<file path="src/rtl/colour_target_scheduler.sv">
// rtl/colour_target_scheduler.sv - per-frame target colour scheduling and bounding-box result reporting
module colour_target_scheduler #(
    parameter int X_W        = 10,
    parameter int Y_W        = 9,
    parameter int COUNT_W    = 19,
    parameter int MIN_PIXELS = 64,
    parameter int MISS_LIMIT = 3
) (
    input  logic               i_clk,
    input  logic               i_rst,
    input  logic [4:0]         i_colour_en,
    input  logic               i_sof,
    input  logic               i_eof,
    input  logic               i_pix_valid,
    input  logic [X_W-1:0]     i_pix_x,
    input  logic [Y_W-1:0]     i_pix_y,
    input  logic [4:0]         i_hit_flags,
    output logic [4:0]         o_colour_sel,
    output logic               o_res_valid,
    input  logic               i_res_ready,
    output logic [2:0]         o_res_colour,
    output logic               o_res_found,
    output logic [X_W-1:0]     o_res_cx,
    output logic [Y_W-1:0]     o_res_cy,
    output logic [COUNT_W-1:0] o_res_count
);
    typedef enum logic [2:0] {
        S_IDLE,
        S_WAIT_SOF,
        S_ACCUM,
        S_EVAL,
        S_REPORT
    } state_t;

    localparam logic [3:0]         LP_MISS_LIMIT = 4'(MISS_LIMIT);
    localparam logic [COUNT_W-1:0] LP_MIN        = COUNT_W'(MIN_PIXELS);
    localparam logic [COUNT_W-1:0] LP_SAT        = '1;

    state_t             r_state;
    state_t             w_state_nxt;
    logic [2:0]         r_cur;
    logic [3:0]         r_miss;
    logic               r_lock;
    logic [4:0]         r_sel;
    logic [COUNT_W-1:0] r_count;
    logic [X_W-1:0]     r_xmin;
    logic [X_W-1:0]     r_xmax;
    logic [Y_W-1:0]     r_ymin;
    logic [Y_W-1:0]     r_ymax;
    logic               r_res_valid;
    logic [2:0]         r_res_colour;
    logic               r_res_found;
    logic [X_W-1:0]     r_res_cx;
    logic [Y_W-1:0]     r_res_cy;
    logic [COUNT_W-1:0] r_res_count;

    logic               w_sof;
    logic               w_eof;
    logic               w_en_any;
    logic               w_hit;
    logic               w_handshake;
    logic               w_start;
    logic               w_accum;
    logic [COUNT_W-1:0] w_cnt_b;
    logic [COUNT_W-1:0] w_cnt_n;
    logic [X_W-1:0]     w_xmin_b;
    logic [X_W-1:0]     w_xmin_n;
    logic [X_W-1:0]     w_xmax_b;
    logic [X_W-1:0]     w_xmax_n;
    logic [Y_W-1:0]     w_ymin_b;
    logic [Y_W-1:0]     w_ymin_n;
    logic [Y_W-1:0]     w_ymax_b;
    logic [Y_W-1:0]     w_ymax_n;
    logic               w_found;
    logic [X_W:0]       w_sum_x;
    logic [Y_W:0]       w_sum_y;
    logic [2:0]         w_idle_idx;
    logic [2:0]         w_adv_idx;
    logic               w_adv;
    logic [2:0]         w_cur_n;
    logic               w_lock_n;
    logic [3:0]         w_miss_n;

    // First enabled index found walking upward from start and wrapping; start if none enabled.
    function automatic logic [2:0] f_pick(input logic [4:0] en, input logic [2:0] start);
        logic [2:0] v_idx;
        logic [2:0] v_res;
        logic       v_done;
        v_idx  = start;
        v_res  = start;
        v_done = 1'b0;
        for (int k = 0; k < 5; k++) begin
            if (!v_done && en[v_idx]) begin
                v_res  = v_idx;
                v_done = 1'b1;
            end
            v_idx = (v_idx == 3'd4) ? 3'd0 : v_idx + 3'd1;
        end
        return v_res;
    endfunction

    assign w_sof       = i_sof & i_pix_valid;
    assign w_eof       = i_eof & i_pix_valid;
    assign w_en_any    = |i_colour_en;
    assign w_hit       = i_pix_valid & (|(i_hit_flags & r_sel));
    assign w_handshake = (r_state == S_REPORT) & r_res_valid & i_res_ready;
    assign w_idle_idx  = f_pick(i_colour_en, r_cur);
    assign w_adv_idx   = f_pick(i_colour_en, (r_cur == 3'd4) ? 3'd0 : r_cur + 3'd1);
    assign w_found     = (r_count >= LP_MIN);
    assign w_sum_x     = {1'b0, r_xmin} + {1'b0, r_xmax};
    assign w_sum_y     = {1'b0, r_ymin} + {1'b0, r_ymax};

    always_ff @(posedge i_clk or posedge i_rst) begin
        if (i_rst) begin
            r_state <= S_IDLE;
        end else begin
            r_state <= w_state_nxt;
        end
    end

    always_comb begin
        w_state_nxt = r_state;
        w_start     = 1'b0;
        w_accum     = 1'b0;
        case (r_state)
            S_IDLE: begin
                if (w_en_any) begin
                    w_state_nxt = S_WAIT_SOF;
                end
            end
            S_WAIT_SOF: begin
                if (!w_en_any) begin
                    w_state_nxt = S_IDLE;
                end else if (w_sof) begin
                    w_start     = 1'b1;
                    w_accum     = 1'b1;
                    w_state_nxt = w_eof ? S_EVAL : S_ACCUM;
                end
            end
            S_ACCUM: begin
                // A sof seen here means the previous eof was lost: restart from this pixel.
                if (i_pix_valid) begin
                    w_accum = 1'b1;
                    w_start = w_sof;
                    if (w_eof) begin
                        w_state_nxt = S_EVAL;
                    end
                end
            end
            S_EVAL: begin
                w_state_nxt = S_REPORT;
            end
            S_REPORT: begin
                if (w_handshake) begin
                    w_state_nxt = w_en_any ? S_WAIT_SOF : S_IDLE;
                end
            end
            default: begin
                w_state_nxt = S_IDLE;
            end
        endcase
    end

    always_comb begin
        w_cnt_b  = w_start ? '0 : r_count;
        w_xmin_b = w_start ? '1 : r_xmin;
        w_xmax_b = w_start ? '0 : r_xmax;
        w_ymin_b = w_start ? '1 : r_ymin;
        w_ymax_b = w_start ? '0 : r_ymax;
        w_cnt_n  = w_cnt_b;
        w_xmin_n = w_xmin_b;
        w_xmax_n = w_xmax_b;
        w_ymin_n = w_ymin_b;
        w_ymax_n = w_ymax_b;
        if (w_hit) begin
            if (w_cnt_b != LP_SAT) begin
                w_cnt_n = w_cnt_b + COUNT_W'(1);
            end
            if (i_pix_x < w_xmin_b) w_xmin_n = i_pix_x;
            if (i_pix_x > w_xmax_b) w_xmax_n = i_pix_x;
            if (i_pix_y < w_ymin_b) w_ymin_n = i_pix_y;
            if (i_pix_y > w_ymax_b) w_ymax_n = i_pix_y;
        end
    end

    // Schedule decision applied when the reported result is accepted.
    always_comb begin
        w_cur_n  = r_cur;
        w_lock_n = r_lock;
        w_miss_n = r_miss;
        w_adv    = 1'b0;
        if (!i_colour_en[r_cur]) begin
            w_adv = 1'b1;
        end else if (r_res_found) begin
            w_lock_n = 1'b1;
            w_miss_n = 4'd0;
        end else if (r_lock) begin
            if (r_miss + 4'd1 >= LP_MISS_LIMIT) begin
                w_adv = 1'b1;
            end else begin
                w_miss_n = r_miss + 4'd1;
            end
        end else begin
            w_adv = 1'b1;
        end
        if (w_adv) begin
            w_lock_n = 1'b0;
            w_miss_n = 4'd0;
            if (w_en_any) begin
                w_cur_n = w_adv_idx;
            end
        end
    end

    always_ff @(posedge i_clk or posedge i_rst) begin
        if (i_rst) begin
            r_cur        <= 3'd0;
            r_miss       <= 4'd0;
            r_lock       <= 1'b0;
            r_sel        <= 5'd0;
            r_count      <= '0;
            r_xmin       <= '0;
            r_xmax       <= '0;
            r_ymin       <= '0;
            r_ymax       <= '0;
            r_res_valid  <= 1'b0;
            r_res_colour <= 3'd0;
            r_res_found  <= 1'b0;
            r_res_cx     <= '0;
            r_res_cy     <= '0;
            r_res_count  <= '0;
        end else begin
            if (w_accum) begin
                r_count <= w_cnt_n;
                r_xmin  <= w_xmin_n;
                r_xmax  <= w_xmax_n;
                r_ymin  <= w_ymin_n;
                r_ymax  <= w_ymax_n;
            end
            case (r_state)
                S_IDLE: begin
                    if (w_en_any) begin
                        r_cur <= w_idle_idx;
                        r_sel <= 5'd1 << w_idle_idx;
                    end
                end
                S_WAIT_SOF: begin
                    if (!w_en_any) begin
                        r_sel <= 5'd0;
                    end
                end
                S_EVAL: begin
                    r_res_valid  <= 1'b1;
                    r_res_colour <= r_cur;
                    r_res_found  <= w_found;
                    r_res_cx     <= w_found ? w_sum_x[X_W:1] : '0;
                    r_res_cy     <= w_found ? w_sum_y[Y_W:1] : '0;
                    r_res_count  <= r_count;
                end
                S_REPORT: begin
                    if (w_handshake) begin
                        r_res_valid <= 1'b0;
                        r_cur       <= w_cur_n;
                        r_lock      <= w_lock_n;
                        r_miss      <= w_miss_n;
                        r_sel       <= w_en_any ? (5'd1 << w_cur_n) : 5'd0;
                    end
                end
                default: begin
                end
            endcase
        end
    end

    assign o_colour_sel = r_sel;
    assign o_res_valid  = r_res_valid;
    assign o_res_colour = r_res_colour;
    assign o_res_found  = r_res_found;
    assign o_res_cx     = r_res_cx;
    assign o_res_cy     = r_res_cy;
    assign o_res_count  = r_res_count;
endmodule
</file>
<file path="config.mk">
export PLATFORM = ihp-sg13g2
export DESIGN_NAME = colour_target_scheduler
export DESIGN_NICKNAME = d
export VERILOG_FILES = /design/src/rtl/colour_target_scheduler.sv
export SDC_FILE = /design/constraint.sdc
export NUM_CORES = 1
export LEC_CHECK = 0
export BUFFER_PORTS_ARGS = -buffer_cell sg13g2_buf_2
export CAP_MARGIN = 20
export CORE_MARGIN = 20
export CORE_UTILIZATION = 28
export DETAILED_ROUTE_END_ITERATION = 12
export PLACE_DENSITY_LB_ADDON = 0.25
export RECOVER_POWER = 100
export SYNTH_ARGS = -nofsm -noshare
export SYNTH_HDL_FRONTEND = slang
export SYNTH_SLANG_ARGS = --single-unit
export TNS_END_PERCENT = 50
</file>
<file path="constraint.sdc">
create_clock -name i_clk -period 2.73 [get_ports i_clk]
set_input_delay 0.1365 -clock i_clk [delete_from_list [all_inputs] [get_ports i_clk]]
set_output_delay 0.1365 -clock i_clk [all_outputs]
set_load 0.02 [all_outputs]
</file>
==> results of run 1 <==
## layer usage
metal   vias up  part of all wire (%)  global-route usage, %
Metal1     4040                     -                      -
Metal2     3656                    50                   14.8
Metal3      168                    47                   10.7
Metal4        2                   2.9                 0.0891
Metal5        -                 0.070                      0
## registers in the layout (all words and copies together), names as in the netlist
register      cells
o_res_valid       1
r_ymax            9
r_cur             3
r_xmax           10
o_res_count      19
r_ymin            9
o_res_colour      3
o_res_cx         10
r_state           3
r_lock            1
r_xmin           10
r_miss            2
o_res_cy          9
o_colour_sel      5
r_count          19
o_res_found       1
## power groups by stage
stage	Clock, mW	Sequential (mW)	Combinational, mW
after floorplan	0	3.26	3.06
after global placement	0	3.36	3.76
after detailed placement	0	3.37	3.76
after CTS	2.49	3.35	3.79
after global routing	2.59	3.41	4.17
final	2.45	3.34	3.73
## Yosys cell counts (11+ instances only)
cell type	n	area, um2
o21ai_1	116	1050
dfrbpq_1	114	5580
nand2_1	112	813
nor2_1	81	588
inv_1	79	430
a21oi_1	72	653
buf_1	61	443
a22oi_1	60	651
nand3_1	40	363
nand2b_1	34	308
a21o_1	30	381
xnor2_1	29	421
a221oi_1	27	392
and2_1	21	191
mux2_1	21	381
nor3_1	21	191
nor2b_1	20	181
buf_2	18	163
or2_1	17	154
buf_4	12	174
nand3b_1	11	140
## cells in the final DEF (no fill, tap or decap), drive strengths merged, types with 23 or more instances in the layout
| master | Yosys | routed |
|---|---|---|
| nand3 | 40 | 40 |
| a221oi | 27 | 27 |
| nand2 | 113 | 113 |
| nor3 | 23 | 23 |
| a21oi | 74 | 74 |
| nand2b | 35 | 35 |
| inv | 81 | 95 |
| dfrbpq | 114 | 114 |
| buf | 100 | 216 |
| o21ai | 116 | 116 |
| nor2 | 84 | 84 |
| a21o | 30 | 30 |
| a22oi | 60 | 60 |
| xnor2 | 29 | 29 |
## final timing paths
check                      cells past startpoint             end  slack (ns)
setup / recovery                              12       r_xmin[3]        0.31
hold / removal                                 3       r_xmax[3]        0.04
setup reg to reg                              12       r_xmin[3]        0.31
hold reg to reg                                2  o_res_count[6]        0.28
max in group asynchronous                      5  o_res_count[3]        1.77
min in group asynchronous                      2       r_xmax[7]        0.22
## worst max-delay path, stage by stage (launching register included)
cell      delay [ns]
dfrbpq_1        0.18
buf_1           0.13
inv_1           0.14
nand3_1         0.20
nand2_1         0.20
buf_2           0.20
buf_1           0.22
buf_1           0.13
nand3b_1        0.09
a221oi_1        0.22
nor3_1          0.09
nor2_1          0.31
a22oi_1         0.16
## stage by stage
step | power, mW | worst slack [ns] | util (%) | hold slack (ns) | cells
after floorplan | 6.31 | 0.430 | - | 0.246 | 1066
after global placement | 7.13 | 0.322 | 29.5 | 0.273 | 1133
after detailed placement | 7.13 | 0.313 | 29.5 | 0.277 | 1133
after CTS | 9.63 | 0.323 | 33.0 | 0.0199 | 1207
after global routing | 10.2 | 0.0537 | 32.8 | 0.0326 | 1207
final | 9.52 | 0.312 | 32.8 | 0.0430 | 1207
## kinds of logic (layout without fill, tap and decap cells)
logic type	after synthesis	after routing	share of synthesized area (%)
compound gates	307	307	21.5
xor+xnor	36	36	3.55
buf+inv	181	322	9.77
flops	114	114	38.0
mux	23	23	3.11
simple gates	405	405	24.1
## layout make-up
cell class,instances,area [um2],share of cell area (%)
multi-input cells,771,7660,45.8
repair buffers,178,1460,8.70
flip-flops and latches,114,5580,33.4
inverters,81,443,2.65
clock buffers,49,1500,8.99
clock inverters,14,76.2,0.456
## what timing repair did
item | in CTS | in global routing
hold buffers | 11 | 0
endpoints found under the hold margin | 13 | 0
gates resized for setup | 0 | 0
==> impl_metrics.toml, run 1 <==
[status]
status = "finished, violations left"
violations = "max-fanout violations"

[finish]
areaGrowthSynthToFinish_pct = 13.7
diodes = 0
n_fill_cell = 3464
num-nets-final = 1230
design_area_um2 = 16700
drive_above_1_share_pct = 7.71

[power]
p_clk_share_pct = 25.8
vdd_drop_max_uv = 14100
seqPwrFrac_pct = 35.1
p_leak_nw = 2210
p_sw_mw = 3.26
pwr-share-comb_pct = 39.1
swShare_pct = 34.2
p_int_mw = 6.26
pwr_density_cell_nw_per_um2 = 569

[route]
metal4_length_um = 999
antenna_left = 0
metal3_length_um = 16200
wl_per_cell_um = 28.6
vias = 7866
wl_metal2_um = 17300
drt-vias-per-instance = 6.52
drc = 0
wl_um = 34500
drt-initial-drc-count = 349
dr.pass1.iters = 5

[global_routing]
grtUsageTotal_pct = 6.28
antenna_found_initial = 0
grt-ovfl-total = 0
grt_first_pass_wirelength_um = 54100
grt_max_degree = 17
grt_pass1_vias = 8216

[timing]
max-slew-margin-rel_pct = 79.6
worst_pin_slew_ns = 0.511
fmax_ghz = 0.413
setup_tns_ns = 0
setup_viol = 0
fanout_violations = 1
min_period_over_period_pct = 88.6
grt_setup_unrepaired = "false"
hold_viol = 0
period_needed_ns = 2.42
slew_violations = 0
skew_ns = 0.00791

[critical_path]
crit_start = "r_state[1]"
endpoint_kind = "register"
cp_data_required_time_ns = 2.95
path_max_fanout = 8
cp_data_arrival_time_ns = 2.64
start_kind = "register"
worstReg2RegStart = "r_state[1]"
worstSetupPathType = "register to register"

[floorplanning]
start_util_pct = 28.8
n_tap_cell = 0
std_cell_rows = 59
die_w_um = 269
dieArea_um2 = 72500
core_um2 = 51100
die_h_um = 269
ios = 83

[min_path]
hp-class = "input pin to register"
min-delay-start = "i_pix_x[3]"

[clock_network]
cts_tree = "done"
postCtsSetupBuffers = 0
clk_pin_slew_ns = 0.02
cts_made_buffers = 49
htree_num_levels = 5
clk_latency_ns = 0.37
clockBufferDepth = 3
cts_sinks = 114
cts-root-buf = "buf_8"

[place]
port_buffers = 82
dp_hpwl_um = 26700
placed_area_um2 = 15100
place_congestion = 0.500

[yosys]
synth_cell_types = 38
syn_nets = 1101
ys.flop_type = "dfrbpq_1"
yosys_warnings = 1
synth_area_um2 = 14700
yosysSeqAreaShare_pct = 38.0
synth_seq_cells = 114
avgSynthCellArea_um2 = 13.8
syn_inst = 1066

[flow_run]
cap_viol_max_count = 0
Power figures use the tool's default switching activity.
==> run 2: changes to the inputs <==
--- a/config.mk
+++ b/config.mk
@@ -11,7 +11,6 @@
 export CORE_UTILIZATION = 28
 export DETAILED_ROUTE_END_ITERATION = 12
 export PLACE_DENSITY_LB_ADDON = 0.25
-export RECOVER_POWER = 100
 export SYNTH_ARGS = -nofsm -noshare
 export SYNTH_HDL_FRONTEND = slang
 export SYNTH_SLANG_ARGS = --single-unit
==> run 2 against run 1 <==
Effect of this change:
- largest cell class unchanged
- power increased by 0.45%
- critical path type unchanged
- clock power hardly changed
- fmax up 2.1%
- hold slack lost 0.0022 ns
- the flow still finishes with violations (max-fanout violations)
- first-iteration DRC count grew 5.4%
==> impl_metrics.toml, run 2 (synthesis gave the netlist of run 1 again) <==
[flow_run]
cap_viol_max_count = 0

[timing]
setup_slack_ns = 0.360
max-slew-margin-rel_pct = 79.9
setup_viol = 0
slew_violations = 0
grt_setup_unrepaired = "false"
hold_viol = 0
skew_ns = 0.00935
setup_tns_ns = 0
period_needed_ns = 2.37
worst_pin_slew_ns = 0.505
min_period_over_period_pct = 86.8
fanout_violations = 1
fmax_ghz = 0.422

[place]
port_buffers = 82
dp_hpwl_um = 26700
place_congestion = 0.500
preCtsSetupSlack_ns = 0.313

[finish]
layout_common_cells = "o21ai_1, dfrbpq_1, nand2_1"
num-nets-final = 1230
layout_commonest_cell = "o21ai_1"
areaGrowthSynthToFinish_pct = 14.5
fin_util_pct = 33.0
drive_above_1_share_pct = 12.3
diodes = 0

[clock_network]
clk_latency_ns = 0.37
cts_tree = "done"
cts_sinks = 114
clockBufferDepth = 3
cts-root-buf = "buf_8"
htree_num_levels = 5
cts_made_buffers = 49
clk_pin_slew_ns = 0.03

[route]
vias = 7879
metal3_length_um = 16200
wl_um = 34500
wl_metal2_um = 17300
metal4_length_um = 1070
drt-vias-per-instance = 6.53
antenna_left = 0
drc = 0
wl_per_cell_um = 28.6
dr.pass1.iters = 5
drt-initial-drc-count = 368

[min_path]
holdPathEnd = "r_xmax[3]"
min-delay-start = "i_pix_x[3]"
hp-class = "input pin to register"
whs_path_depth = 3

[power]
vdd_drop_max_uv = 7600
p_leak_nw = 2210
pwr_density_cell_nw_per_um2 = 568
p_total_mw = 9.56

[critical_path]
cp_common_cell = "nand3_1"
endpoint_kind = "register"
r2r_slack_ns = 0.36
cpPeakStageDelay_ns = 0.43
r2r_cells = 12
crit_chain = "buf_1 > buf_1 > nand3_1 > nand3_1 > a21o_1 > a221oi_1 > nand2b_1 > a221oi_1 > o21ai_1 > a22oi_1 > nand4_1 > nand3_1"
path_max_fanout = 8
slowest_stage = "a221oi_1"
cp_data_required_time_ns = 2.97
worstSetupPathType = "register to register"
worstReg2RegStart = "r_cur[1]"
cp_data_arrival_time_ns = 2.61
start_kind = "register"
r2r-end = "o_colour_sel[0]"

[global_routing]
grt_pass1_vias = 8216
grt_first_pass_wirelength_um = 54100
antenna_found_initial = 0
grtUsageTotal_pct = 6.28
grt-ovfl-total = 0
grt_max_degree = 17

[floorplanning]
n_tap_cell = 0
ios = 83
core_um2 = 51100
start_util_pct = 28.8
dieArea_um2 = 72500
die_w_um = 269
std_cell_rows = 59
die_h_um = 269

[status]
status = "finished, violations left"
violations = "max-fanout violations"
## run 2: changes by cell type in the layout (fill, tap and decap cells not counted), moves of 2 or more
cell,previous run,this run
buf_1,132,82
buf_2,35,85
nor2_1,83,81
nor2_2,1,3
## run 2: timing repair
action,CTS,global route
endpoints found under the hold margin,13,0
setup buffers,0,0
hold buffers,11,0
resized for setup,0,0
## run 2: worst max path at each step
stage	slack, ns	startpoint	endpoint	cells past startpoint
2_1_floorplan	0.43	i_rst	o_colour_sel[0]	1
3_3_place_gp	0.32	i_colour_en[4]	r_xmax[8]	13
3_5_place_dp	0.31	i_colour_en[4]	r_xmax[8]	12
4_1_cts	0.32	r_cur[1]	o_colour_sel[0]	12
5_1_grt	0.09	r_state[1]	r_ymin[3]	10
6_report	0.36	r_cur[1]	o_colour_sel[0]	12
## run 2: critical path, delay by kind of cell, from the launching register on
kind / cells / cell delay, ns
compound gates: 5 / 1.16
simple gates: 5 / 0.56
buf+inv: 2 / 0.30
flops: 1 / 0.23
## run 2: report_power, final
group | internal, mW | total, mW | switching, mW
Combinational | 1.57 | 3.77 | 2.20
Sequential | 2.98 | 3.35 | 0.365
Clock | 1.75 | 2.45 | 0.702
Total | 6.30 | 9.56 | 3.26
## run 2: routing by layer
| metal | share of wire (%) | vias up | GRT usage (%) |
|---|---|---|---|
| Metal1 | - | 4043 | - |
| Metal3 | 47 | 182 | 10.7 |
| Metal2 | 50 | 3652 | 14.8 |
| Metal4 | 3.1 | 2 | 0.0891 |
| Metal5 | 0.0029 | - | 0 |
## run 2: layout make-up
cell class | count | area (um2)
Clock buffer | 49 | 1500
Clock inverter | 14 | 76.2
Fill cell | 3450 | 34200
Inverter | 81 | 445
Multi-Input combinational cell | 771 | 7690
Sequential cell | 114 | 5580
Timing Repair Buffer | 178 | 1550
## run 2: stage by stage
step                instances  instance area [um2]  hold WS [ns]
finish                   1207                16800        0.0407
global route             1207                16800        0.0326
CTS                      1207                16800        0.0199
detailed placement       1133                15100         0.277
global placement         1133                15100         0.273
floorplan                1066                14700         0.246
